==> src/rtl/wb_pkg.sv <==
// Shared constants and types for the write-back result demux.
package wb_pkg;

    localparam int DATA_W = 16;

    typedef logic [DATA_W-1:0] data_t;

    localparam logic SEL_OUT0 = 1'b0;
    localparam logic SEL_OUT1 = 1'b1;

endpackage

==> src/rtl/wb_fifo.sv <==
// Small circular-buffer queue with registered head, full and empty flags.
module wb_fifo #(
    parameter int DATA_W = 16,
    parameter int DEPTH  = 2
) (
    input  logic              clk,
    input  logic              rst_n,
    input  logic              push,
    input  logic [DATA_W-1:0] push_data,
    input  logic              pop,
    output logic [DATA_W-1:0] head,
    output logic              full,
    output logic              empty
);

    localparam int AW = $clog2(DEPTH);
    localparam int CW = AW + 1;

    logic [DATA_W-1:0] mem [DEPTH];
    logic [AW-1:0]     wr_ptr;
    logic [AW-1:0]     rd_ptr;
    logic [CW-1:0]     count;
    logic              do_push;
    logic              do_pop;

    assign full    = (count == CW'(DEPTH));
    assign empty   = (count == '0);
    assign do_push = push && !full;
    assign do_pop  = pop && !empty;
    assign head    = mem[rd_ptr];

    // Storage is cleared on reset so an idle queue presents a zero head.
    always_ff @(posedge clk or negedge rst_n) begin
        if (!rst_n) begin
            for (int i = 0; i < DEPTH; i++) begin
                mem[i] <= '0;
            end
        end else if (do_push) begin
            mem[wr_ptr] <= push_data;
        end
    end

    always_ff @(posedge clk or negedge rst_n) begin
        if (!rst_n) begin
            wr_ptr <= '0;
            rd_ptr <= '0;
            count  <= '0;
        end else begin
            if (do_push) begin
                wr_ptr <= wr_ptr + AW'(1);
            end
            if (do_pop) begin
                rd_ptr <= rd_ptr + AW'(1);
            end
            unique case ({do_push, do_pop})
                2'b10:   count <= count + CW'(1);
                2'b01:   count <= count - CW'(1);
                default: count <= count;
            endcase
        end
    end

endmodule

==> src/rtl/wb_demux_1x2.sv <==
// Routes one valid/ready result stream into one of two queued consumers.
module wb_demux_1x2
    import wb_pkg::*;
#(
    parameter int DATA_W = wb_pkg::DATA_W,
    parameter int DEPTH  = 2
) (
    input  logic              clk,
    input  logic              rst_n,
    input  logic              in_valid,
    output logic              in_ready,
    input  logic [DATA_W-1:0] in_data,
    input  logic              in_sel,
    output logic              out0_valid,
    input  logic              out0_ready,
    output logic [DATA_W-1:0] out0_data,
    output logic              out1_valid,
    input  logic              out1_ready,
    output logic [DATA_W-1:0] out1_data,
    output logic              busy
);

    logic full0;
    logic full1;
    logic empty0;
    logic empty1;
    logic push0;
    logic push1;

    // Only the selected queue's registered full flag gates the producer.
    assign in_ready   = (in_sel == SEL_OUT1) ? !full1 : !full0;
    assign push0      = in_valid && in_ready && (in_sel == SEL_OUT0);
    assign push1      = in_valid && in_ready && (in_sel == SEL_OUT1);
    assign out0_valid = !empty0;
    assign out1_valid = !empty1;
    assign busy       = !empty0 || !empty1;

    wb_fifo #(
        .DATA_W(DATA_W),
        .DEPTH (DEPTH)
    ) u_q0 (
        .clk      (clk),
        .rst_n    (rst_n),
        .push     (push0),
        .push_data(in_data),
        .pop      (out0_ready),
        .head     (out0_data),
        .full     (full0),
        .empty    (empty0)
    );

    wb_fifo #(
        .DATA_W(DATA_W),
        .DEPTH (DEPTH)
    ) u_q1 (
        .clk      (clk),
        .rst_n    (rst_n),
        .push     (push1),
        .push_data(in_data),
        .pop      (out1_ready),
        .head     (out1_data),
        .full     (full1),
        .empty    (empty1)
    );

endmodule

==> config.mk <==
export PLATFORM = ihp-sg13g2
export DESIGN_NAME = wb_demux_1x2
export DESIGN_NICKNAME = d
export VERILOG_FILES = /design/src/rtl/wb_pkg.sv /design/src/rtl/wb_fifo.sv /design/src/rtl/wb_demux_1x2.sv
export SDC_FILE = /design/constraint.sdc
export NUM_CORES = 1
export LEC_CHECK = 0
export BUFFER_PORTS_ARGS = -buffer_cell sg13g2_buf_2
export CORE_UTILIZATION = 39
export CTS_CLUSTER_DIAMETER = 60
export DETAILED_ROUTE_END_ITERATION = 7
export PLACE_DENSITY_LB_ADDON = 0.1
export SKIP_CTS_REPAIR_TIMING = 1
export SLEW_MARGIN = 0
export SYNTH_ARGS = -nofsm -noshare
export SYNTH_HDL_FRONTEND = slang
export SYNTH_SLANG_ARGS = --single-unit
==> constraint.sdc <==
create_clock -name clk -period 3.05 [get_ports clk]
set_input_delay 0.1525 -clock clk [delete_from_list [all_inputs] [get_ports clk]]
set_output_delay 0.1525 -clock clk [all_outputs]
set_load 0.02 [all_outputs]
[Word-level counts from Yosys, hierarchy flattened]
Index checks and enable logic that the tools add are counted.
W data, S select, Z words.
Word-level totals
  register bits after elaboration: 72
  input bits: 22
  output and inout bits: 36
  logic and storage cells: 68
Operators by class
  $add $sub $neg: 8
  order comparisons: 6
  equality and inequality tests: 6
  muxes and demuxes: 15
  bitwise operators: 5
  reductions and logical operators: 18
Operators with widths (number)
  $mux W16: 8
  $bwmux W32: 2
  $demux W16 S1: 2
  $logic_and A1 B1 Y1: 9
  $eq A2 B2 Y1 const B: 4
  $ge A2 B2 Y1 const B: 4
  $not A1 Y2: 4
  $pmux W2 S2: 2
  $add A1 B1 Y1 const B: 4
  $add A2 B1 Y2 const B: 2
  $eq A2 B1 Y1 const B: 2
  $logic_not A1 Y1: 4
  $logic_not A2 Y1: 2
  $lt A2 B1 Y1 const B: 2
  $reduce_bool A2 Y1: 2
  $sub A2 B1 Y2 const B: 2
  $logic_or A1 B1 Y1: 1
  $mux W1: 1
  $not A1 Y1: 1

[Logic depth before layout (Yosys ltp)]
Gate-level depths: netlist (run 1).
  depth after elaboration: 8
  mapped depth: 5
  depth with buffers taken out: 3

[Hierarchy]
A second synthesis (run 1) with hierarchy kept.
Unflattened totals
  cells, all modules: 225
  area total of the unflattened synthesis: 5893.2 um^2
By module, submodules not included
  wb_fifo at u_q1: times used 1, cells an instance 108, area each 2904.9 um^2, sequential area each 1763.6 um^2
  wb_fifo at u_q0: times used 1, cells an instance 108, area each 2903.0 um^2, sequential area each 1763.6 um^2
  wb_demux_1x2: times used 1, cells an instance 9, area each 85.3 um^2, sequential area each 0.0 um^2

[Worst setup path before layout (run 1)]
Ideal clock, no wire load.
  kind: reg2reg
  start point: reg u_q0.count[1]
  end point: reg u_q0.mem[23] (netlist bit)
  setup time: 0.122 ns
  arrival time: 0.888 ns
  required time: 2.928 ns
  setup slack: 2.040 ns
  stages on the path, launching flop included: 5
  buffers on the path: 1
  period minus slack after synthesis: 1.010 ns
  cell sequence: dfrbpq_1 -> nor2b_1 -> nor3_2 -> buf_8 -> mux2_1
Between the ends
  cells in the longest elaborated chain, start to end: 6
Ends and longest elaborated chain
  start: declaration: line wb_fifo.sv:22  | logic [CW-1:0] count;
  start signal: assignment: line wb_fifo.sv:56  | 2'b10: count <= count + CW'(1);
  start signal: assignment: line wb_fifo.sv:57  | 2'b01: count <= count - CW'(1);
  start signal: assignment: line wb_fifo.sv:58  | default: count <= count;
  $eq A2 B2 Y1 (*): line wb_fifo.sv:26  | assign full = (count == CW'(DEPTH));
  $logic_not A1 Y1 (*): line wb_fifo.sv:28, wb_demux_1x2.sv:31
  $mux W1: line wb_demux_1x2.sv:31  | assign in_ready = (in_sel == SEL_OUT1) ? !full1 : !full0;
  $logic_and A1 B1 Y1 (2 in series): line wb_demux_1x2.sv:32  | assign push0 = in_valid && in_ready && (in_sel == SEL_OUT0);
  $logic_and A1 B1 Y1 (*): line wb_fifo.sv:28  | assign do_push = push && !full;
  end signal: indexed assignment: line wb_fifo.sv:39  | mem[wr_ptr] <= push_data;
  end: declaration: line wb_fifo.sv:19  | logic [DATA_W-1:0] mem [DEPTH];
Mark *: on every way between the ends. The rest lies on a longest branch, timed or not.
A chain may end at the register's enable or synchronous reset.

[Worst setup path after layout (run 1)]
  start point: reg u_q1.rd_ptr
  end point: out out1_data[8]
Between the ends
  cells in the longest elaborated chain, start to end: 4
Ends and longest elaborated chain
  start: declaration: line wb_fifo.sv:21  | logic [AW-1:0] rd_ptr;
  start signal: assignment: line wb_fifo.sv:53  | rd_ptr <= rd_ptr + AW'(1);
  $not A1 Y2 (implied by the code): line wb_fifo.sv:30  | assign head = mem[rd_ptr];
  $mux W16 (implied by the code) (3 in series): line wb_fifo.sv:30
  end: declaration: line wb_demux_1x2.sv:19  | output logic [DATA_W-1:0] out1_data,
Every way passes these cells. The select of a mux whose other input is x is not followed.

==> results summary, run 1 <==
The flow ran to the end, but the final reports show violations. The final reports fail on max-fanout violations. The sequential standard cell area came out at 0.00353 mm2.

From bottom edge to top edge, the die measures 157 um. The number of failing hold endpoints at the final stage is 0. The total number of nets in the final design is 335. For this run, the number of Yosys warnings is 1. The total CTS buffers is 17. The post-route clock skew is 0.00311 ns. In the final timing run, aggregate negative setup slack is 0 ns. The number of max-fanout violations in the final report was 1.

dfrbpq_1 takes more of the synthesized area than any other cell. The number of max-slew violations in the final report is 0. Before antenna repair, the detailed router went through 4 iterations. The count of fill cells added during filler insertion came out at 850. The worst register-to-register path has a depth of 4. The worst hold path begins at out0_ready. The critical path capture point type is an output pin.

In the detailed route, the total length drawn on Metal4 is 66 um. The netlist area before placement is 0.00584 mm2. The first global-routing pass estimated 15,700 um of wire.

Summed over all layers, the routed wires come to 9930 um. The commonest cells after synthesis are mux2_1 (89), dfrbpq_1 (72), mux2_2 (8). The synthesized net count is 245. After layout, the worst path uses 46.4% of the clock period. The fraction of layout cells with a size suffix above 1 came out at 27.3%. The layout overhead on the synthesized area came out at 17.5%. The number of top-level pins is 58. The overall die area is 0.0248 mm2. The number of remaining DRC errors came out at 0. The relative slew slack is 85.6%. Across the run, the number of max-cap violations was 0.

For this run, the leading register cell type out of synthesis is dfrbpq_1. The number of different library cells used by synthesis comes to 24. Setup repair after global routing left no endpoint under its margin.

The maximum root-to-sink buffer count came out at 2. The maximum frequency from static timing analysis is 0.706 GHz. The class of the most critical setup path is reg -> out. For this block, wires on Metal2 add up to 5080 um.

The worst path in the final design needs a cycle of 1.42 ns, including I/O delays and setup. The average wire length per cell after detail routing came out at 31.1 um. The final hold slack is 0.0240 ns. Clock latency on the worst-skew pair, taken at its later pin, is 0.33 ns.

The worst register-to-register path begins at u_q0.count[0]$_DFFE_PN0P_. The hold path depth is 2. During tapcell insertion the tool placed 0 well taps. The actual transition at the worst max-transition pin is 0.362 ns.

The worst voltage drop across the vdd grid came out at 7.63 mV. The cell count after synthesis is 223. After global routing the overflow that remains totals 0. By area the synthesized netlist is led by dfrbpq_1 (60%), mux2_1 (28%), mux2_2 (2.7%), o21ai_1 (1.1%), nor2b_1 (0.93%).

The flip-flop and latch count after synthesis is 72. The maximum net fanout on the critical path is 8. The half-perimeter wire length of the detailed placement result came out at 7390 um. Yosys instantiated no cell more often than mux2_1. The pin count of the biggest net entering global routing came out at 17. The number of antenna-violating nets in the routed design came out at 0. For this run, the register share of the synthesized area comes to 60.4%. The global-route usage over all layers came out at 5.82%.

The via density per instance is 6.23. 0 antenna diodes ended up in the layout. The standby leakage power came out at 0.538 uW. Port buffering added 57 buffers.

Routability-driven placement finished with a final weighted congestion of 0.504. The number of core rows is 32. Averaged over all synthesized cells, the footprint is 26.2 um2. CTS built an H-tree with a depth of 4. Clock-pin slew was measured on the worst setup and hold paths at 0.03 ns. The TritonCTS sink count is 72.

The path class of the tightest hold or removal check is in -> reg. The initial standard-cell utilization of the core came out at 39.6%. Data arrives at the worst endpoint at 1.26 ns. The number of antenna violations at the first check in global routing is 0. TritonCTS built the clock tree. The number of DRC markers in iteration 0 came out at 58. The number of global-route vias before repair came out at 2,305.

The core box area came out at 0.0147 mm2. The cell area power density is 541 mW/mm2. The top cell type's share of synthesized area is 60.4%. The area used by multi-input combinational logic came out at 0.00219 mm2.

The post-route core utilization came out at 46.6%. The worst setup path is launched from a flip-flop. The final number of setup-violating endpoints is 0. Across all layers, the routed design uses 1,987 vias. Measured along the x axis, the die boundary spans 157 um. The tree is rooted in a buf_4. The Metal3 wirelength from detailed routing came out at 4780 um.

The required time at the endpoint of the critical path is 2.90 ns. The startpoint of the most critical setup path is u_q1.rd_ptr$_DFFE_PN0P_.
cells in the final DEF, fill, tap and decap left out, drive strengths merged:
master	count
buf	97
xnor2	2
nand2b	5
nand3b	1
and2	3
inv	10
nor3	2
a22oi	1
dfrbpq	72
nor2b	7
nand2	4
a21oi	4
o21ai	7
mux2	97
nor2	1
a21o	1
or2	3
dlygate4sd3	1
nand3	1
logic make-up (layout without fill, tap and decap cells):
logic type | count (synthesis) | in the layout | share of synthesized area, %
multiplexers | 97 | 97 | 30.4
XOR/XNOR | 2 | 2 | 0.497
flip-flops | 72 | 72 | 60.4
AND/OR/NAND/NOR | 27 | 27 | 4.56
buffers and inverters | 12 | 108 | 2.11
AO/OA/AOI/OAI | 13 | 13 | 2.11
worst max-delay path, cell delays in order, from the launching register on:
cell and delay [ns]:
dfrbpq_1 0.29, buf_1 0.31, mux2_1 0.23, buf_2 0.10
cell type report:
type | count | share of cell area (%)
clock inverters | 8 | 0.634
flip-flops and latches | 72 | 51.4
multi-input cells | 139 | 31.9
inverters | 2 | 0.159
clock buffers | 17 | 5.71
repair buffers | 81 | 10.2
registers in the layout (all words and copies together) (netlist names):
register and count:
u_q1.mem 32, u_q1.wr_ptr 1, u_q0.mem 32, u_q0.count 2
u_q0.wr_ptr 1, u_q0.rd_ptr 1, u_q1.count 2, u_q1.rd_ptr 1
path summary, 6_finish.rpt:
path / endpoint / slack, ns
max in group asynchronous: u_q1.mem[4]$_DFFE_PN0P_ / 2.15
min in group asynchronous: u_q1.mem[21]$_DFFE_PN0P_ / 0.04
min: u_q0.count[1]$_DFFE_PN0P_ / 0.02
max reg2reg: u_q0.mem[9]$_DFFE_PN0P_ / 1.87
min reg2reg: u_q1.mem[5]$_DFFE_PN0P_ / 0.32
max: out1_data[8] / 1.63
through the flow:
stage               cells  worst slack, ns  area (um2)  total power (uW)
floorplan             223             2.04        5840              2710
global placement      293             1.82        6420              3100
detailed placement    293             1.79        6420              3100
CTS                   318             1.56        6850              3770
global route          319             1.49        6870              3920
finish                319             1.63        6870              3710
report_power, final:
part	switching (uW)	total [uW]	internal, uW
Combinational	461	1060	601
Clock	257	660	402
Sequential	152	1990	1840
per-layer routing:
layer / part of all wire [%] / track usage (%)
Metal2: 51 / 13.7
Metal3: 48 / 9.95
Metal4: 0.66 / 0
Metal5: 0 / 0
No activity file was read; power rests on OpenSTA's default activity.
==> inputs of run 2 (changes only) <==
ABC_AREA = 1   (was default)
clock period = 1.25 ns   (was 3.05 ns; I/O delays follow)
==> run 2 against run 1 <==
Net effect:
- the run ends with negative hold slack, max-fanout violations unresolved
- cell count is 36% higher
- global-route usage increased by 0.19 points
- utilization is 2.1 points higher
- sequential share of layout area fell by 2.6 points
- clock power is 150% higher
- hold slack lost 0.029 ns
- clock-buffer cell count is the same
- area after synthesis is 1.8% higher
- routed wire length grew 9.9%
- register-to-register slack got worse by 1.7 ns
- via count up 22%
- critical path type unchanged
- final area rose by 5.3%
==> results summary, run 2 <==
The flow ran to the end, but the final reports show violations. The final reports fail on negative hold slack, max-fanout violations. The overall routed net length came out at 10,900 um. The maximum net fanout on the critical path came out at 7. The flip-flop and latch count after synthesis is 72.

The worst slack at placement is 0.153 ns. After routing, the total negative slack on setup checks comes to 0 ns. The first global-routing pass estimated 16,700 um of wire.

The half-perimeter wire length of the detailed placement result is 8180 um. The cell count after synthesis came out at 319. The number of iterations in the first detailed-routing pass is 4. Net switching is 26.4% of the power. After clock tree synthesis, the clock-pin slew on the worst setup and hold paths is 0.03 ns. In the final layout, the registers with the most flip-flops are u_q0.mem x32, u_q1.mem x32. The H-tree depth came out at 4. The post-route clock skew is 0.00204 ns. The number of global-route vias before repair came out at 2,535.

In the post-synthesis netlist, the biggest area contributors are dfrbpq_1 (59%), nand2_1 (9.9%), mux2_1 (9.8%), o21ai_1 (9.8%), buf_4 (2.2%). Tap insertion was completed with 0 tapcells. The worst voltage drop across the vdd grid is 17.1 mV. The number of failing hold endpoints at the final stage is 2. Using the TritonRoute via totals, the vias-per-cell ratio works out to 5.59. The reg-to-reg setup timing slack came out at 0.14 ns. The commonest cells after synthesis are nand2_1 (81), dfrbpq_1 (72), o21ai_1 (64).

For this run the aggregate overflow at the end of global routing stands at 0. STA classifies the critical path endpoint as an output pin. In this run, distinct cell masters in the synthesized netlist total 19.

Routability-driven placement finished with a final weighted congestion of 0.472. At the worst endpoint, the arrival time is 1.08 ns. Traced cell by cell, the critical path runs through buf_1 > mux2_1 > buf_2. The prevailing post-synth register cell is dfrbpq_1.

The top cell type's share of synthesized area came out at 59.3%. The average cell area after synthesis came out at 18.7 um2. The number of max-slew violations in the final report is 0. Setup repair after global routing left no endpoint under its margin. Global routing used 6.01% of the available tracks across all layers. The number of top-level pins came out at 58. The tree is rooted in a buf_4.

The post-route core utilization came out at 48.7%. The most common cell in the synthesized netlist is nand2_1. The number of max-cap violations is 0. The worst path meets setup with 0.112 ns of slack. At the worst endpoint, the required time is 1.19 ns. The final cycle utilization of the critical path came out at 91.1%. The initial standard-cell utilization of the core is 40.0%. The floorplan step defined a die boundary enclosing 0.0251 mm2. The number of clock buffers added by TritonCTS is 17. The final hold slack came out at -0.00500 ns.

For this run, the number of Yosys warnings is 1. The pin count of the biggest net entering global routing is 17. The clock insertion delay at the later pin of the skew report came out at 0.34 ns.

The part of the total power dissipated in the clock network is 17.1%. The slowest stage of the critical path is the dfrbpq_2 cell. The longest individual stage delay on the worst path is 0.25 ns. The number of DRC markers in iteration 0 is 90. The final number of setup-violating endpoints is 0.

The number of antenna diodes in the final layout is 0. After the last flow step, the layout net total stands at 451. The actual transition at the worst max-transition pin came out at 0.287 ns. The number of antenna violations at the first check in global routing is 0. The kind of launch point of the worst setup path is a flip-flop. The worst setup path is of the reg -> out kind. The combinational share of power is 29.8%. The number of antenna-violating nets in the routed design came out at 0. The cell area power density came out at 1310 mW/mm2. TritonCTS built the clock tree. The library cell used most frequently in the layout, excluding fill and tap cells, is nand2_1.

The die is 159 um wide. The TritonCTS sink count came out at 72. Dividing the detail-routed wire length by the instance count gives 25.1 um.

No sink is reached through more buffers than the 2 on the longest clock path. The overall die height came out at 159 um. The number of remaining DRC errors is 0. The number of max-fanout violations in the final report came to 1. The synthesized net count came out at 341. Static timing analysis puts the maximum clock frequency at 0.878 GHz. The relative slew slack is 88.5%.

In this run the standard cell core region covers 0.0149 mm2. The relative contribution of sequential cells to total power came out at 53.1%. The part of the Yosys area used for sequential elements is 59.3%. Leaving out fill and tap cells, the most frequent cells in the layout are nand2_1 (81), dfrbpq_1 (70), o21ai_1 (64). The layout overhead on the synthesized area came out at 21.6%. The time the final worst path needs with I/O delays and setup came out at 1.14 ns. The total chip power is 9450 uW. The netlist area before placement is 0.00595 mm2.

In this run the tool buffered the top-level ports with 57 buffer cells. The standby leakage power is 0.519 uW. Internal power comes to 6950 uW. The largest total area in the synthesized netlist belongs to dfrbpq_1. The fraction of layout cells with a size suffix above 1 is 20.9%. The net switching power of the design is 2490 uW. The floorplan has 32 rows. The routed via count is 2,431. The worst hold path belongs to the class in -> reg.
[run 2: cell types whose count changed after synthesis, moves of 7 or more]
cell     before  now
buf_4         0    9
inv_1         2   23
mux2_1       89   32
mux2_2        8    0
nand2_1       3   81
nand3_1       1    8
o21ai_1       7   64
[run 2: worst paths after layout]
| path | start | endpoint | cells past startpoint |
|---|---|---|---|
| setup / recovery | u_q0.rd_ptr$_DFFE_PN0P_ | out0_data[0] | 3 |
| hold / removal | in_valid | u_q0.wr_ptr$_DFFE_PN0P_ | 3 |
| setup reg to reg | u_q1.count[0]$_DFFE_PN0P_ | u_q1.mem[19]$_DFFE_PN0P_ | 8 |
| hold reg to reg | u_q1.mem[27]$_DFFE_PN0P_ | u_q1.mem[27]$_DFFE_PN0P_ | 2 |
| max in group asynchronous | rst_n | u_q0.mem[18]$_DFFE_PN0P_ | 4 |
| min in group asynchronous | rst_n | u_q0.mem[26]$_DFFE_PN0P_ | 2 |
[run 2: layout make-up]
class	instances	area, um2
fillers	882	7630
flip-flops and latches	72	3530
clock inverters	8	43.5
clock buffers	17	392
repair buffers	110	1090
multi-input cells	202	2030
inverters	26	151
[run 2: kinds of logic after synthesis]
family / share of synthesized area [%]
simple gates: 12.3
flops: 59.3
compound gates: 10.1
buf+inv: 6.65
mux: 9.76
xor+xnor: 1.95
[run 2: worst max-delay path: cells and delay by family, from the launching register on]
kind | cells | cell delay, ns
buffers and inverters | 2 | 0.29
multiplexers | 1 | 0.20
flip-flops | 1 | 0.25
[run 2: layer usage]
metal | global-route usage, % | wire length, um
Metal3 | 10.0 | 5030
Metal2 | 14.5 | 5830
Metal4 | 0 | 56
Metal5 | 0 | 0
[run 2: power groups by stage]
stage          clock network [uW]  logic, uW  registers [uW]
5_1_grt                      1750       3120            5100
4_1_cts                      1650       2840            5020
2_1_floorplan                   0       2020            4880
3_3_place_gp                    0       2810            5030
6_report                     1620       2820            5010
3_5_place_dp                    0       2830            5040
[run 2: stage by stage]
stage | cells | instance area, um2
5_1_grt | 435 | 7230
6_report | 435 | 7230
4_1_cts | 418 | 6950
2_1_floorplan | 319 | 5950
3_5_place_dp | 393 | 6510
3_3_place_gp | 393 | 6510
==> inputs of run 3 (changes only) <==
CELL_PAD_IN_SITES_DETAIL_PLACEMENT = 1   (was default)
CELL_PAD_IN_SITES_GLOBAL_PLACEMENT = 2   (was default)
CORE_UTILIZATION = 34   (was 39)
==> run 3 against run 2 <==
Net effect:
- the flow still finishes with violations (negative hold slack, max-fanout violations)
- sequential power is essentially flat
- first-iteration DRC count shrank 19%
- largest power group unchanged
- clock skew grew 0.0025 ns
- critical path type unchanged
- flip-flop and latch count is the same
- non-clock buffer count is the same
- routed wire length grew 6.9%
- combinational power is essentially flat
- total power grew 0.47%
==> results summary, run 3 (synthesis gave the netlist of run 2 again) <==
The flow ran to the end, but the final reports show violations. The checks that failed: negative hold slack, max-fanout violations. The total number of tap cells came out at 0. Before CTS, the worst setup slack after placement is 0.126 ns. The count of fill cells added during filler insertion is 1,172. The initial utilization of the core area, before any placement, comes to 35.1%. The overall die area is 0.0280 mm2.

Between clock sinks in the finished design, the worst skew comes to 0.00450 ns. In the final timing run, aggregate negative setup slack is 0 ns. The signal on the critical path passes through buf_4 > mux2_1 > buf_2. The number of iterations in the first detailed-routing pass is 4. The half-perimeter wire length of the detailed placement result is 8800 um. The net switching power of the design came out at 2540 uW. The average wire length per cell after detail routing came out at 26.8 um. In the layout the commonest cells are nand2_1 (81), dfrbpq_1 (71), buf_2 (66). TritonCTS built the clock tree. The layout overhead on the synthesized area is 21.5%. The part of the total power dissipated in the clock network is 17.2%. The maximum net fanout on the critical path came out at 8.

The number of global-route vias before repair came out at 2,743. The total area inside the core boundary comes to 0.0170 mm2. On the critical path, the stage with the largest delay is an instance of dfrbpq_2. The number of core rows came out at 34. The die is 167 um tall. The cell area after layout is 0.00723 mm2. For this run, the slowest stage of the critical path takes 0.27 ns. For the finished layout, the period the worst path requires is 1.14 ns. 58 I/O pins were placed. The number of antenna violations at the first check in global routing is 0. The relative contribution of sequential cells to total power is 52.8%.

For this design, the sink count on the clock tree is 72. Across all hold checks on the routed design, the worst slack comes to -0.0216 ns. The number of placed instances, taps included is 394.

The routed via count came out at 2,489. The total CTS buffers came out at 17. The final worst-path setup slack is 0.108 ns.

The worst voltage drop across the vdd grid came out at 10.5 mV. The number of remaining DRC errors came out at 0. The clock insertion delay at the later pin of the skew report is 0.34 ns.

The cell internal power dissipation came out at 6950 uW. The worst setup path is launched from a flip-flop. Entering global routing, the biggest net connects 17 pins. The via density per instance is 5.72.

Once layout is complete, the cells apart from fillers number 435. The total congestion overflow is 0. The tree is rooted in a buf_4. In this design, the largest share of critical-path delay is due to buffers and inverters. Data arrives at the worst endpoint at 1.08 ns.

The number of antenna-violating nets in the routed design came out at 0. The die is 167 um wide. The overall routed net length is 11,700 um. The maximum root-to-sink buffer count is 2.

For the pin with the worst max-slew slack, the measured transition is 0.201 ns. The maximum frequency from static timing analysis is 0.876 GHz. Across every metal layer, demand over resource in global routing totals 5.88%.

The final cycle utilization of the critical path is 91.3%. The number of DRC markers in iteration 0 came out at 73. The H-tree depth came out at 4.

The relative slew slack is 92.0%. The fraction of layout cells with a size suffix above 1 came out at 21.4%. The global-route wire length before repair came out at 18,300 um. Setup repair after global routing left no endpoint under its margin.

The class of the most critical setup path is reg -> out. The number of buffers and inverters on the critical path is 2. The class of the tightest hold or removal check is in -> reg. The weighted congestion reported at the end of routability-driven placement is 0.467. The final number of setup-violating endpoints is 0. The post-CTS clock slew at the launch and capture registers of the worst setup and hold paths came out at 0.03 ns. The cell area power density came out at 1310 mW/mm2.

The post-placement cell area came out at 0.00653 mm2. The number of failing hold endpoints at the final stage was 3. The number of max-cap violations came out at 0. The number of max-slew violations in the final report came out at 0.

The most frequent standard cell in the layout excluding fill and tap cells is nand2_1. STA classifies the critical path endpoint as an output pin. The number of antenna repair diodes came out at 0. The combinational share of power is 30.1%. At the worst endpoint, the required time is 1.19 ns. The net count of the finished layout is 451. The number of port buffers is 57.

The largest registers in the layout are u_q0.mem x32, u_q1.mem x32. The standby leakage power came out at 0.614 uW. The number of max-fanout violations in the final report came to 1.

The proportion of total power due to net switching is 26.7%.
run 3: changes by cell type in the layout (fill, tap and decap cells not counted), sizes merged:
| cell | previous run | this run |
|---|---|---|
| buf | 110 | 112 |
| dlygate4sd3 | 17 | 15 |
run 3: path summary, 6_finish.rpt:
kind | slack (ns) | endpoint | start | depth (start not counted)
worst max register to register | 0.16 | u_q0.mem[3]$_DFFE_PN0P_ | u_q0.count[0]$_DFFE_PN0P_ | 6
worst min register to register | 0.29 | u_q0.mem[30]$_DFFE_PN0P_ | u_q0.mem[30]$_DFFE_PN0P_ | 2
min in group asynchronous | 0.32 | u_q0.mem[6]$_DFFE_PN0P_ | rst_n | 2
worst max-delay path | 0.11 | out0_data[5] | u_q0.rd_ptr$_DFFE_PN0P_ | 3
max in group asynchronous | 0.48 | u_q1.mem[4]$_DFFE_PN0P_ | rst_n | 4
worst min-delay path | -0.02 | u_q1.rd_ptr$_DFFE_PN0P_ | out1_ready | 4
run 3: through the flow:
step / hold WS, ns / utilization [%] / total power, uW
finish: -0.0216 / 42.6 / 9490
global route: 0.000611 / 42.6 / 10100
CTS: -0.0607 / 41.0 / 9590
detailed placement: 0.281 / 38.5 / 7930
global placement: 0.276 / 38.5 / 7880
floorplan: 0.160 / - / 6900
run 3: worst reg2reg max path, stage by stage, from the launching register on:
cell      delay, ns
dfrbpq_1       0.20
inv_2          0.05
a21oi_1        0.12
nand3_1        0.17
buf_1          0.13
buf_1          0.15
o21ai_1        0.13
run 3: final cells by class:
| class | count | area, um2 | share of cell area (%) |
|---|---|---|---|
| sequential | 72 | 3530 | 48.8 |
| inverter | 26 | 151 | 2.08 |
| multi-input combinational | 202 | 2030 | 28.1 |
| timing repair buffer | 110 | 1090 | 15.0 |
| clock inverter | 8 | 43.5 | 0.602 |
| clock buffer | 17 | 392 | 5.42 |
run 3: power by group through the flow:
stage          logic, uW  registers (uW)  clock network (uW)
2_1_floorplan       2020            4880                   0
3_3_place_gp        2850            5040                   0
3_5_place_dp        2890            5050                   0
4_1_cts             2900            5020                1670
5_1_grt             3200            5110                1780
6_report            2850            5010                1630
run 3: layer usage:
metal | GRT usage [%] | vias up | wire length (um)
Metal2 | 13.9 | 1154 | 6120
Metal5 | 0 | - | 0
Metal3 | 10.1 | 6 | 5500
Metal4 | 0 | 0 | 38
Metal1 | - | 1329 | -
